**config.mk**
```make
export PLATFORM = ihp-sg13g2
export DESIGN_NAME = relu_backward_unit
export DESIGN_NICKNAME = d
export VERILOG_FILES = /design/src/rtl/relu_backward_unit.sv
export SDC_FILE = /design/constraint.sdc
export NUM_CORES = 1
export LEC_CHECK = 0
export BUFFER_PORTS_ARGS = -buffer_cell sg13g2_buf_2
export CAP_MARGIN = 20
export CORE_MARGIN = 20
export CORE_UTILIZATION = 35
export CTS_BUF_LIST = sg13g2_buf_4 sg13g2_buf_8
export DETAILED_ROUTE_END_ITERATION = 12
export GPL_ROUTABILITY_DRIVEN = 0
export GPL_TIMING_DRIVEN = 0
export SYNTH_ARGS = -nofsm -noshare
export SYNTH_HDL_FRONTEND = slang
export SYNTH_SLANG_ARGS = --single-unit
```
**constraint.sdc**
```tcl
create_clock -name clk -period 3.16 [get_ports clk]
set_clock_uncertainty 0.2 [all_clocks]
set_input_delay 0 -clock clk [delete_from_list [all_inputs] [get_ports clk]]
set_output_delay 0 -clock clk [all_outputs]
set_load 0.03 [all_outputs]
```
**src/rtl/relu_backward_unit.sv**
```systemverilog
// Backward ReLU gradient gate: forward samples push a positivity mask bit into a FIFO, and
// backward gradients pop it, passing the gradient (mask=1) or zero through a 1-deep output register.
module relu_backward_unit #(
  parameter int DATA_W = 32,
  parameter int DEPTH  = 64
) (
  input  logic                     clk,
  input  logic                     rst,
  input  logic                     clear,
  input  logic                     fwd_valid,
  output logic                     fwd_ready,
  input  logic signed [DATA_W-1:0] fwd_data,
  input  logic                     bwd_valid,
  output logic                     bwd_ready,
  input  logic signed [DATA_W-1:0] bwd_grad,
  output logic                     out_valid,
  input  logic                     out_ready,
  output logic signed [DATA_W-1:0] out_grad,
  output logic [$clog2(DEPTH):0]   mask_count
);
  localparam int AW = $clog2(DEPTH);
  localparam int CW = AW + 1;
  localparam logic [CW-1:0] FULL_CNT = CW'(DEPTH);

  // Signed compare: zero and every negative value (including the most negative) give 0.
  function automatic logic relu_mask(input logic signed [DATA_W-1:0] v);
    return v > $signed({DATA_W{1'b0}});
  endfunction

  logic                     mask_mem_q [DEPTH];
  logic [AW-1:0]            wr_ptr_q, wr_ptr_d;
  logic [AW-1:0]            rd_ptr_q, rd_ptr_d;
  logic [CW-1:0]            count_q, count_d;
  logic                     out_valid_q, out_valid_d;
  logic signed [DATA_W-1:0] out_grad_q, out_grad_d;
  logic                     push, pop, pop_mask, mask_wr;

  assign fwd_ready  = count_q < FULL_CNT;
  assign bwd_ready  = (count_q != '0) && (!out_valid_q || out_ready);
  assign push       = fwd_valid && fwd_ready && !clear;
  assign pop        = bwd_valid && bwd_ready && !clear;
  assign pop_mask   = mask_mem_q[rd_ptr_q];
  assign mask_wr    = relu_mask(fwd_data);
  assign out_valid  = out_valid_q;
  assign out_grad   = out_grad_q;
  assign mask_count = count_q;

  always_comb begin
    wr_ptr_d    = wr_ptr_q;
    rd_ptr_d    = rd_ptr_q;
    count_d     = count_q;
    out_valid_d = out_valid_q;
    out_grad_d  = out_grad_q;
    if (clear) begin
      wr_ptr_d    = '0;
      rd_ptr_d    = '0;
      count_d     = '0;
      out_valid_d = 1'b0;
    end else begin
      if (push) wr_ptr_d = wr_ptr_q + AW'(1);
      if (pop)  rd_ptr_d = rd_ptr_q + AW'(1);
      case ({push, pop})
        2'b10:   count_d = count_q + CW'(1);
        2'b01:   count_d = count_q - CW'(1);
        default: count_d = count_q;
      endcase
      // A new pop reloads the register; otherwise an accepted word empties it.
      if (pop) begin
        out_valid_d = 1'b1;
        out_grad_d  = pop_mask ? bwd_grad : '0;
      end else if (out_ready) begin
        out_valid_d = 1'b0;
      end
    end
  end

  always_ff @(posedge clk or posedge rst) begin
    if (rst) begin
      wr_ptr_q    <= '0;
      rd_ptr_q    <= '0;
      count_q     <= '0;
      out_valid_q <= 1'b0;
      out_grad_q  <= '0;
    end else begin
      wr_ptr_q    <= wr_ptr_d;
      rd_ptr_q    <= rd_ptr_d;
      count_q     <= count_d;
      out_valid_q <= out_valid_d;
      out_grad_q  <= out_grad_d;
    end
  end

  // Mask storage is only read behind the count, so it needs no reset.
  always_ff @(posedge clk) begin
    if (push) mask_mem_q[wr_ptr_q] <= mask_wr;
  end

endmodule

```
# Word-level counts from Yosys, hierarchy flattened
# Memories as Yosys holds them, arrays and structs flattened.
# Index checks and enable logic that the tools add are counted.
[word_totals]
regBits = 52
ramBits = 64
inputBits = 70
out_inout_bits = 42
elab_cells = 41
n_memories = 1
[classes]
add_sub_neg = 4
order_cmp = 2
n_eq_ne = 2
n_mux = 12
bitwise = 1
reduce_logical = 14
[memory_table]
columns = ["memory", "words", "width", "read_ports", "rd_ports_with_merged_regs", "write_ports", "line", "source"]
rows = [
  ["mask_mem_q", 64, 1, 1, 0, 1, "30", "logic mask_mem_q [DEPTH];"],
]
[op_table]
columns = ["cell", "n"]
rows = [
  ["$gt A32 B1 Y1 const B", 1],
  ["$mux W32", 1],
  ["$mux W6", 4],
  ["$pmux W7 S2", 1],
  ["$add A6 B1 Y6 const B", 2],
  ["$add A7 B1 Y7 const B", 1],
  ["$lt A7 B7 Y1 const B", 1],
  ["$mux W7", 1],
  ["$reduce_bool A7 Y1", 1],
  ["$sub A7 B1 Y7 const B", 1],
  ["$reduce_bool A3 Y1", 2],
  ["$logic_and A1 B1 Y1", 5],
  ["$mux W1", 5],
  ["$reduce_bool A2 Y1", 2],
  ["$eq A2 B1 Y1 const B", 1],
  ["$eq A2 B2 Y1 const B", 1],
  ["$logic_not A1 Y1", 2],
  ["$reduce_and A2 Y1", 1],
  ["$logic_or A1 B1 Y1", 1],
  ["$not A1 Y1", 1],
]

# Longest topological paths before layout
# Gate-level depths: netlist of run 1.
[depth]
depth_word = 8
mapped_depth = 10
mapped_depth_nobuf = 6

# Worst setup path after synthesis of run 1
# OpenSTA, ideal clock, no wires.
[synth_timing]
kind = "reg-to-reg"
start = "register rd_ptr_q[2]"
end = "register out_grad_q[0], in the netlist out_grad[0]"
setup_time_ns = 0.121
t_arrival_ns = 1.242
t_required_ns = 2.839
path_slack_ns = 1.597
path_stages_with_launch = 10
path_buffers = 4
period_less_slack_ns = 1.563
cell_sequence = "dfrbpq_1 -> buf_16 -> buf_16 -> mux2_1 -> mux4_1 -> mux4_1 -> a22oi_1 -> buf_8 -> buf_16 -> o21ai_1"
[synth_between]
elab_chain_cells = 2
[synth_rtl]
columns = ["element", "line", "source"]
rows = [
  ["start: declaration", "32", "logic [AW-1:0] rd_ptr_q, rd_ptr_d;"],
  ["start signal: assignment", "86", "rd_ptr_q <= rd_ptr_d;"],
  ["$mem_v2 Z64 W1", "n/a", ""],
  ["$mux W32", "70", "out_grad_d = pop_mask ? bwd_grad : '0;"],
  ["end signal: assignment", "89", "out_grad_q <= out_grad_d;"],
  ["end: declaration", "35", "logic signed [DATA_W-1:0] out_grad_q, out_grad_d;"],
]
# No other way between the ends.
# A chain may end at the register's enable or synchronous reset.

# Worst setup path in the final report of run 1
[layout_timing]
start = "register rd_ptr_q[2]"
end = "register out_grad_q[9], in the netlist out_grad[9]"
# Same word-level chain as after synthesis.

==> results of run 1 <==
[sequential cells by signal, summed over array words and instances (netlist names)]
name	flops
wr_ptr_q	6
mask_count	7
rd_ptr_q	6
out_valid	1
mask_mem_q	64
out_grad	32
[final cells by class]
| cell class | count | area (um2) |
|---|---|---|
| buffer | 45 | 754.8 |
| timing repair buffer | 185 | 1896 |
| multi-input combinational | 372 | 4547 |
| sequential | 116 | 5683 |
| clock buffer | 49 | 1156 |
| tie | 64 | 464.5 |
| clock inverter | 12 | 65.32 |
| fill | 1731 | 16260 |
| inverter | 41 | 223.2 |
[per-stage QoR]
step           utilization (%)  instances
2_1_floorplan                -        638
3_3_place_gp             40.81        748
3_5_place_dp             41.65        784
4_1_cts                  47.63        884
5_1_grt                  47.63        884
6_report                 47.63        884
[kinds of logic after synthesis]
| group | Yosys count | share of synthesized area [%] |
|---|---|---|
| AO/OA/AOI/OAI | 45 | 3.704 |
| XOR/XNOR | 14 | 1.812 |
| buffers and inverters | 86 | 8.720 |
| flip-flops | 116 | 50.67 |
| multiplexers | 110 | 19.74 |
| other | 1 | 0.06471 |
| AND/OR/NAND/NOR | 203 | 15.29 |
[worst min-delay path, delay by kind of cell]
kind                   cells  cell delay [ns]
AOI/OAI and AO/OA          1             0.06
buffers and inverters      3             0.47
[routing by layer]
layer   GRT usage (%)  vias up  share of wire [%]
Metal3          12.05       92                 48
Metal4         0.3949        0                2.5
Metal1              -     2579                  -
Metal2          16.20     2332                 49
Metal5              0        -                  0
[power by group through the flow]
stage / registers [mW] / logic [mW] / clock network [mW]
final: 2.42 / 1.03 / 1.69
after global routing: 2.43 / 1.10 / 1.78
after CTS: 2.40 / 1.01 / 1.69
after detailed placement: 2.42 / 0.975 / 0
after global placement: 2.41 / 0.948 / 0
after floorplan: 2.60 / 0.449 / 0
[timing repair]
action                    4_1_cts  5_1_grt
resized for setup               0        0
hold endpoints to repair       50        0
hold buffers                   39        0
[cell usage in the layout (no fill, tap or decap), types with 2 or more instances in the layout]
cell and instances:
a21oi_1 6, a22oi_1 2, and2_1 7, and3_1 4, buf_1 61, buf_16 9, buf_2 114, buf_4 4
buf_8 52, dfrbpq_1 116, dlygate4sd3_1 39, inv_1 53, mux2_1 90, mux2_2 10, mux4_1 10, nand2_1 104
nand2b_1 4, nand3_1 11, nand4_1 6, nor2_1 26, nor2_2 3, nor2b_1 10, nor3_1 6, nor3_2 6
nor4_1 10, o21ai_1 36, or2_1 2, tiehi 64, xnor2_1 8, xor2_1 6
[final timing paths]
check | end | from | slack (ns)
hold reg to reg | out_grad[15] | out_grad[15] | 0.08
setup reg to reg | out_grad[9] | rd_ptr_q[2] | 0.45
hold / removal | out_grad[22] | bwd_grad[22] | 0.07
setup / recovery | out_grad[9] | rd_ptr_q[2] | 0.45
min in group asynchronous | wr_ptr_q[5] | rst | 0.22
max in group asynchronous | out_grad[31] | rst | 1.77
==> results.md, run 1 <==
* Status: complete, but fails checks
* Failing checks: fanout limit
* Largest buffer count on any clock path at 3
* Final Net Count at ~940
* Critical-path top delay cell: buf_1
* Final setup viols at 0
* Clock slew at reported path FFs at 0.03 ns
* TritonCTS clock tree: done
* Final Cycle Share at 85.68%
* DR iter-0 viols at 215
* First-pass GRT wire length at ~38000 um
* Chip Width at ~220 um
* Mapped cell area at roughly 0.011 mm2
* Register area share after synthesis at between 50 and 60%
* Clock share of power at 32.9%
* Core ar. at 0.03105 mm2
* Final wirelength at 24980 um
* Grt total ovfl at 0
* Normalized max-slew margin at around 80%
* Fmax at 0.3694 GHz
* Post-route ant nets at 0
* Synth top area share at 50.67%
* Int Pwr at approximately 3.9 mW
* WHS at around 0.067 ns
* Dpl hpwl at ~17000 um
* Max-fanout violation count at 1
* Root Driver: buf_8
* Clock Latency Late Sink at ~0.3 ns
* Fin crit period at 2.707 ns
* P_sw at 1.225 mW
* Clock Sinks at ~120
* Flop pwr share at 47.0%
* Via count of the first global-routing pass at roughly 5300
* Post-route cell area at around 0.015 mm2
* Seq cells post-synth at 116
* WS Path Type: reg -> reg
* Vias per cell at 5.660
* Total CTS buffers at 49
* Setup crit start kind: register
* Leak at 1135 nW
* Wirelength per Cell at 28.26 um
* Tightest Hold Check Type: in -> reg
* Area after DPL at approximately 0.013 mm2
* Hold depth at 4
* Maximum capacitance violations at 0
* Most frequent cells after synthesis: dfrbpq_1, nand2_1, mux2_1
* Power Dens Cells at approximately 350 mW/mm2
* Total global-route track usage at 7.045%
* Worst path cell trace: buf_16 > buf_1 > buf_16 > buf_1 > mux2_1 > mux4_1 > mux4_1 > a22oi_1 > buf_8 > buf_16 > buf_1 > o21ai_1
* Unrepaired setup endpoints after global routing: no
* Port-buffer cells at 110
* Top_reg_cell synth: dfrbpq_1
* Synth top area cells: dfrbpq_1, mux2_1, nand2_1, buf_16, mux4_1
* Cells after Synth at around 580
* P&R area growth vs syn at 31.87%
* # rows at between 40 and 50
* Metal4 WL at around 620 um
* Setup ws final at 0.4526 ns
* Switching fraction of total power at between 20% and 30%
* DRC at 0
* # Post-CTS Setup Buffers at 0
* Diode insertion count for antenna repair at 0
* Worst-path maximum fanout at 8
* Total negative setup slack at 0 ns
* Metal3 routed wirelength at between 10000 and 15000 um
* DR vias at approximately 5000
* Tapcells at 0
* Die Y at 219.0 um
* Slew at the pin with the worst max-slew slack at ~0.53 ns
* Fin. max-slew vios at 0
* Crit. path cell count at 12
* Initial Util at about 36%
* Antenna violations before repair at 0
* Largest net degree at the start of global routing at 17
* I/O pins at roughly 110
* Comb pwr share at 20.1%
* Worst r2r path cells at 12
* Total die area at ~0.048 mm2
* Ys Warns at 1
* Worst path bufs/invs at 7
* Leading area contributor after synthesis: dfrbpq_1
* Final hold violations at 0
* Maximum VDD drop at slightly above 6000 uV
* Post-Syn Area per Cell at around 20 um2
* Drt first pass iters at 4
* Yosys cell types at 34
* # H-tree levels at 5
* WL Metal2 at around 12000 um
* Worst path max stage delay at around 0.32 ns
* Tot Pwr at slightly above 5 mW
* CP arrival at 2.68 ns
* Critical path required time at 3.13 ns
* CP top delay family: buffers and inverters
* Critical Path End Type: register
* Fraction of layout cells with a size suffix above 1 at 22.51%
* Pre-CTS WS at 0.4671 ns
* Most common cell in the synthesized netlist: dfrbpq_1
(Power assumes the default switching activity.)
==> run 2, diff against run 1 <==
--- a/config.mk
+++ b/config.mk
@@ -5,12 +5,11 @@
 export SDC_FILE = /design/constraint.sdc
 export NUM_CORES = 1
 export LEC_CHECK = 0
-export BUFFER_PORTS_ARGS = -buffer_cell sg13g2_buf_2
 export CAP_MARGIN = 20
-export CORE_MARGIN = 20
 export CORE_UTILIZATION = 35
-export CTS_BUF_LIST = sg13g2_buf_4 sg13g2_buf_8
+export CTS_BUF_LIST = sg13g2_buf_8
 export DETAILED_ROUTE_END_ITERATION = 12
+export DONT_BUFFER_PORTS = 1
 export GPL_ROUTABILITY_DRIVEN = 0
 export GPL_TIMING_DRIVEN = 0
 export SYNTH_ARGS = -nofsm -noshare
==> results.md, run 2 (synthesis results as in run 1) <==
* Status: complete, but fails checks
* Failing checks: fanout limit
* Clock Latency Late Sink at 0.30 ns (about the same)
* Metal3 routed wirelength at 11370 um (-5.9%)
* Final Net Count at 859 (-9.0%)
* Dpl cells at 673 (-14%)
* WL Metal2 at 12520 um (+2.0%)
* Most common cell after layout, fill and taps aside: dfrbpq_1
* Grt total ovfl at 0 (unchanged)
* Slew at the pin with the worst max-slew slack at 0.5275 ns (-0.0006580 ns)
* Final wirelength at 24690 um (-1.2%)
* I/O pins at 112 (unchanged)
* Dpl hpwl at 16090 um (-5.0%)
* Hold-fix buffers at CTS at 65 (+67%)
* Core ar. at 0.03105 mm2 (unchanged)
* Int Pwr at 3.813 mW (-2.5%)
* WHS at 0.01901 ns (-0.04805 ns)
* Leak at 1163 nW (+2.4%)
* Chip Width at 214.0 um (-2.3%)
* Highest Signal Layer: Metal4
* Maximum VDD drop at 6937 uV (+14%)
* Pre-CTS WS at 0.4777 ns (+0.01060 ns)
* DR iter-0 viols at 290 (+35%)
* Final core occ at 45.76% (-1.9 points)
* WS Path Type: reg -> reg
* Clock Sinks at 116 (unchanged)
* Total CTS buffers at 49 (unchanged)
* Tot Pwr at 4.998 mW (-2.7%)
* Via count of the first global-routing pass at 5146 (-2.3%)
* Final Cycle Share at 87.07% (+1.4 points)
* Area after DPL at 0.01193 mm2 (-7.8%)
* TritonCTS clock tree: done
* Fraction of layout cells with a size suffix above 1 at 11.14% (-11 points)
* Maximum capacitance violations at 0 (unchanged)
* Reg2reg setup slack at 0.41 ns (-0.04 ns)
* Unrepaired setup endpoints after global routing: no
* Setup ws final at 0.4086 ns (-0.04400 ns)
* Clock share of power at 33.7% (+0.8 points)
* Post-route insts no fill at 799 (-9.6%)
* P&R area growth vs syn at 26.70%
* Normalized max-slew margin at 78.96% (about the same)
* Fillcell total at 1775 (+2.5%)
* Metal4 WL at 795 um (+28%)
* Post-route ant nets at 0 (unchanged)
* Wirelength per Cell at 30.90 um (+9.3%)
* First-pass GRT wire length at 38100 um (-0.47%)
* Total negative setup slack at 0 ns (unchanged)
* Fin. max-slew vios at 0 (unchanged)
* Die Y at 214.0 um (-2.3%)
* Worst-path maximum fanout at 8 (unchanged)
* Total global-route track usage at 7.375% (+0.33 points)
* Root Driver: buf_8
* Final hold violations at 0 (unchanged)
* Final setup viols at 0 (unchanged)
* Post-route cell area at 0.01421 mm2 (-3.9%)
* Largest buffer count on any clock path at 3 (unchanged)
* Switching fraction of total power at 23.69% (-0.16 points)
* Total die area at 0.04580 mm2 (-4.5%)
* Critical Path End Type: register
* Initial Util at 36.12% (unchanged)
* Diode insertion count for antenna repair at 0 (unchanged)
* CP arrival at 2.73 ns (+0.05 ns)
* Max-fanout violation count at 1 (unchanged)
* Tapcells at 0 (unchanged)
* Critical path required time at 3.14 ns (about the same)
* DR vias at 4723 (-5.6%)
* Tightest Hold Check Type: in -> reg
* # rows at 46 (unchanged)
* Comb pwr share at 13.4% (-6.7 points)
* P_sw at 1.184 mW (-3.4%)
* Port-buffer cells at 0 (-100%)
* Fmax at 0.3635 GHz (-1.6%)
* # Post-CTS Setup Buffers at 0 (unchanged)
* Post-CTS Resized at 0 (unchanged)
* Power Dens Cells at 351.8 mW/mm2 (+1.3%)
* DRC at 0 (unchanged)
* Vias per cell at 5.911 (+4.4%)
* Most frequent cells in the layout: dfrbpq_1, nand2_1, mux2_1, dlygate4sd3_1, tiehi
* Largest Register: mask_mem_q
* Largest net degree at the start of global routing at 17 (unchanged)
* # H-tree levels at 5 (unchanged)
* Clock slew at reported path FFs at 0.02 ns (about the same)
* Fin crit period at 2.751 ns (+0.04400 ns)
* Flop pwr share at 52.9% (+5.9 points)
* Antenna violations before repair at 0 (unchanged)
* Max reg flops at 64 (unchanged)
* Drt first pass iters at 4 (unchanged)
* Setup crit start kind: register
[run 2: power by group through the flow]
stage	Sequential (mW)	Combinational, mW	Clock (mW)
3_3_place_gp	2.65	0.532	0
3_5_place_dp	2.66	0.571	0
5_1_grt	2.66	0.730	1.78
2_1_floorplan	2.60	0.449	0
4_1_cts	2.64	0.642	1.68
6_report	2.64	0.669	1.68
[run 2: per-layer routing]
metal | vias to the layer above | track usage, %
Metal1 | 2407 | -
Metal4 | 0 | 0.4051
Metal3 | 129 | 11.85
Metal5 | - | 0
Metal2 | 2187 | 17.87
[run 2: critical path: stages, from the launching register on]
cell	delay, ns
dfrbpq_1	0.21
buf_16	0.09
buf_1	0.33
buf_16	0.17
buf_1	0.26
mux2_1	0.24
mux4_1	0.21
mux4_1	0.21
a22oi_1	0.13
buf_8	0.13
o21ai_1	0.06
dlygate4sd3_1	0.38
[run 2: worst paths after layout]
check,cells past startpoint,to,start
max,11,out_grad[10],rd_ptr_q[2]
min,3,out_grad[30],bwd_grad[30]
max reg2reg,11,out_grad[10],rd_ptr_q[2]
min reg2reg,1,mask_mem_q[41],mask_mem_q[41]
max in group asynchronous,5,out_grad[18],rst
min in group asynchronous,3,rd_ptr_q[0],rst
[run 2: layout make-up]
class | instances | area, um2 | area share, %
clock inverter | 12 | 65.32 | 0.4597
inverter | 41 | 223.2 | 1.571
timing repair buffer | 100 | 1315 | 9.258
tie | 64 | 464.5 | 3.269
clock buffer | 49 | 1156 | 8.134
buffer | 45 | 754.8 | 5.312
sequential | 116 | 5683 | 39.99
multi-input combinational | 372 | 4547 | 32.00
==> run 3, diff against run 2 <==
--- a/config.mk
+++ b/config.mk
@@ -5,13 +5,14 @@
 export SDC_FILE = /design/constraint.sdc
 export NUM_CORES = 1
 export LEC_CHECK = 0
+export ABC_AREA = 1
 export CAP_MARGIN = 20
 export CORE_UTILIZATION = 35
 export CTS_BUF_LIST = sg13g2_buf_8
 export DETAILED_ROUTE_END_ITERATION = 12
 export DONT_BUFFER_PORTS = 1
 export GPL_ROUTABILITY_DRIVEN = 0
-export GPL_TIMING_DRIVEN = 0
+export GPL_TIMING_DRIVEN = 1
 export SYNTH_ARGS = -nofsm -noshare
 export SYNTH_HDL_FRONTEND = slang
 export SYNTH_SLANG_ARGS = --single-unit
==> results.md, run 3 <==
* Xor and xnor area share after synthesis at 0.5305% (-1.3 points)
* I/O pins at 112 (unchanged)
* Leading area contributor after synthesis: dfrbpq_1
* Leak at 1150 nW (-1.1%)
* Largest buffer count on any clock path at 3 (unchanged)
* Post-CTS Resized at 0 (unchanged)
* Antenna violations before repair at 0 (unchanged)
* Chip Width at 211.8 um (-1.0%)
* Via count of the first global-routing pass at 5311 (+3.2%)
* Power Dens Cells at 375.8 mW/mm2 (+6.8%)
* Post-synthesis simple-gate area fraction at 25.05% (+9.8 points)
* Fraction of layout cells with a size suffix above 1 at 9.920% (-1.2 points)
* Final Cycle Share at 84.90% (-2.2 points)
* Total negative setup slack at 0 ns (unchanged)
* Synth top area share at 51.92% (+1.3 points)
* Yosys cell types at 33 (-2.9%)
* Final Net Count at 937 (+9.1%)
* Tapcells at 0 (unchanged)
* Setup crit start kind: register
* Root Driver: buf_8
* Dpl cells at 745 (+11%)
* Post-route cell area at 0.01366 mm2 (-3.9%)
* Max reg flops at 64 (unchanged)
* Most frequent cells in the layout: dfrbpq_1, nand2_1, nor2_1, nand3_1, dlygate4sd3_1
* Unrepaired setup endpoints after global routing: no
* Fmax at 0.3728 GHz (+2.6%)
* Fin. max-slew vios at 0 (unchanged)
* Top_reg_cell synth: dfrbpq_1
* Largest family of logic cells by synthesized area: simple AND/OR/NAND/NOR gates
* Most frequent cells after synthesis: dfrbpq_1, nand2_1, nor2_1
* Maximum VDD drop at 6399 uV (-7.8%)
* Dpl hpwl at 16320 um (+1.4%)
* Max-fanout violation count at 1 (unchanged)
* Clock Latency Late Sink at 0.30 ns (about the same)
* Post-route insts no fill at 877 (+9.8%)
* Port-buffer cells at 0 (unchanged)
* Cells after Synth at 674 (+17%)
* Status: complete, but fails checks
* # rows at 46 (unchanged)
* Largest Register: mask_mem_q
* Synth top area cells: dfrbpq_1, mux2_1, nand2_1, nand3_1, nor2_1
* Tightest Hold Check Type: in -> reg
* Grt total ovfl at 0 (unchanged)
* Vias per cell at 5.904 (-0.12%)
* P&R area growth vs syn at 24.78%
* Failing checks: fanout limit
* Final core occ at 44.59% (-1.2 points)
* Post-route ant nets at 0 (unchanged)
* # Post-CTS Setup Buffers at 0 (unchanged)
* Critical path required time at 3.14 ns (about the same)
* Final hold violations at 0 (unchanged)
* Area after DPL at 0.01128 mm2 (-5.4%)
* CP arrival at 2.66 ns (-0.07 ns)
* Fin crit period at 2.683 ns (-0.06867 ns)
* Core ar. at 0.03063 mm2 (-1.3%)
* Final wirelength at 24200 um (-2.0%)
* Wirelength per Cell at 27.59 um (-11%)
* Metal4 WL at 1434 um (+80%)
* Initial Util at 35.73% (-0.39 points)
* Compound-Gate Fraction of Synth Area at 7.244% (+3.5 points)
* Die Y at 211.8 um (-1.0%)
* Clock slew at reported path FFs at 0.02 ns (about the same)
* Ys Warns at 1 (unchanged)
* Total die area at 0.04487 mm2 (-2.0%)
* Final setup viols at 0 (unchanged)
* Register area share after synthesis at 51.92% (+1.3 points)
* Drt first pass iters at 4 (unchanged)
* WHS at 0.04031 ns (+0.02130 ns)
* Diode insertion count for antenna repair at 0 (unchanged)
* TritonCTS clock tree: done
* Worst-path maximum fanout at 8 (unchanged)
* Total global-route track usage at 7.235% (-0.14 points)
* Most common cell in the synthesized netlist: dfrbpq_1
* Most common cell after layout, fill and taps aside: dfrbpq_1
* WL Metal2 at 12480 um (-0.34%)
* # H-tree levels at 5 (unchanged)
* Critical Path End Type: register
* DR iter-0 viols at 261 (-10%)
* Post-Syn Area per Cell at 16.24 um2 (-17%)
* Mapped cell area at 0.01094 mm2 (-2.4%)
* WS Path Type: reg -> reg
* Slew at the pin with the worst max-slew slack at 0.4105 ns (-0.1170 ns)
* Maximum capacitance violations at 0 (unchanged)
* Largest net degree at the start of global routing at 17 (unchanged)
* DRC at 0 (unchanged)
* Mux cell area share after synthesis at 8.289% (-11 points)
* Normalized max-slew margin at 83.63% (+4.7 points)
* Total CTS buffers at 49 (unchanged)
* Seq cells post-synth at 116 (unchanged)
* Metal3 routed wirelength at 10200 um (-10%)
* First-pass GRT wire length at 36650 um (-3.8%)
* DR vias at 5178 (+9.6%)
* Clock Sinks at 116 (unchanged)
[run 3: cell count changes in the layout (fill, tap and decap cells not counted), sizes merged, moves of 10 or more]
cell,delta
nand2,+22
o21ai,+11
mux4,-10
mux2,-50
nor2,+67
a21oi,+27
nand3,+68
buf,-33
[run 3: path summary, 6_finish.rpt]
| kind | start | endpoint | slack [ns] | cells past startpoint |
|---|---|---|---|---|
| setup / recovery | rd_ptr_q[0] | out_grad[27] | 0.48 | 14 |
| hold / removal | fwd_data[18] | mask_mem_q[45] | 0.04 | 6 |
| setup reg to reg | rd_ptr_q[0] | out_grad[27] | 0.48 | 14 |
| hold reg to reg | mask_mem_q[1] | mask_mem_q[1] | 0.10 | 2 |
| max in group asynchronous | rst | out_grad[16] | 1.89 | 5 |
| min in group asynchronous | rst | out_grad[1] | 0.09 | 2 |
[run 3: timing repair]
item / in CTS / in global routing
hold buffers: 71 / 0
setup endpoints to repair: 0 / 0
hold endpoints to repair: 85 / 0
[run 3: cell families (layout without fill, tap and decap cells)]
logic type	after synthesis	count (layout)
xor+xnor	4	4
buf+inv	87	227
compound gates	85	85
simple gates	331	331
other cells	1	64
flops	116	116
mux	50	50
[run 3: per-layer routing]
metal   global-route usage [%]  vias up  share of wire, %
Metal4                  0.2366        4               5.9
Metal3                   11.22      174                42
Metal5                       0        -              0.32
Metal2                   18.26     2341                52
Metal1                       -     2659                 -
[run 3: critical path: stages (launching register included)]
cell	delay, ns
dfrbpq_1	0.25
buf_1	0.20
buf_1	0.21
buf_1	0.21
o21ai_1	0.12
nand3_1	0.06
nand3_1	0.12
nand3_1	0.08
nand3_1	0.10
nand2_2	0.09
buf_1	0.18
buf_1	0.20
nand3_1	0.10
dlygate4sd3_1	0.41
nand2_1	0.04
[run 3: final cells by class]
| class | instances | area, um2 |
|---|---|---|
| fillers | 1794 | 16970 |
| inverters | 48 | 288.5 |
| flip-flops and latches | 116 | 5683 |
| clock buffers | 49 | 1156 |
| clock inverters | 12 | 65.32 |
| repair buffers | 118 | 1501 |
| tie cells | 64 | 464.5 |
| multi-input cells | 470 | 4500 |
[run 3: report_power, final]
group	total, mW	internal, mW	switching [mW]
clock network	1.68	1.14	0.535
logic	0.871	0.345	0.526
registers	2.58	2.29	0.294
total	5.13	3.78	1.35
[run 3: metrics by stage]
stage | power, mW | worst slack [ns]
after global placement | 3.325 | 0.9159
after detailed placement | 3.333 | 0.9128
after global routing | 5.337 | 0.2657
after floorplan | 3.213 | 1.479
final | 5.133 | 0.4773
after CTS | 5.103 | 0.5366
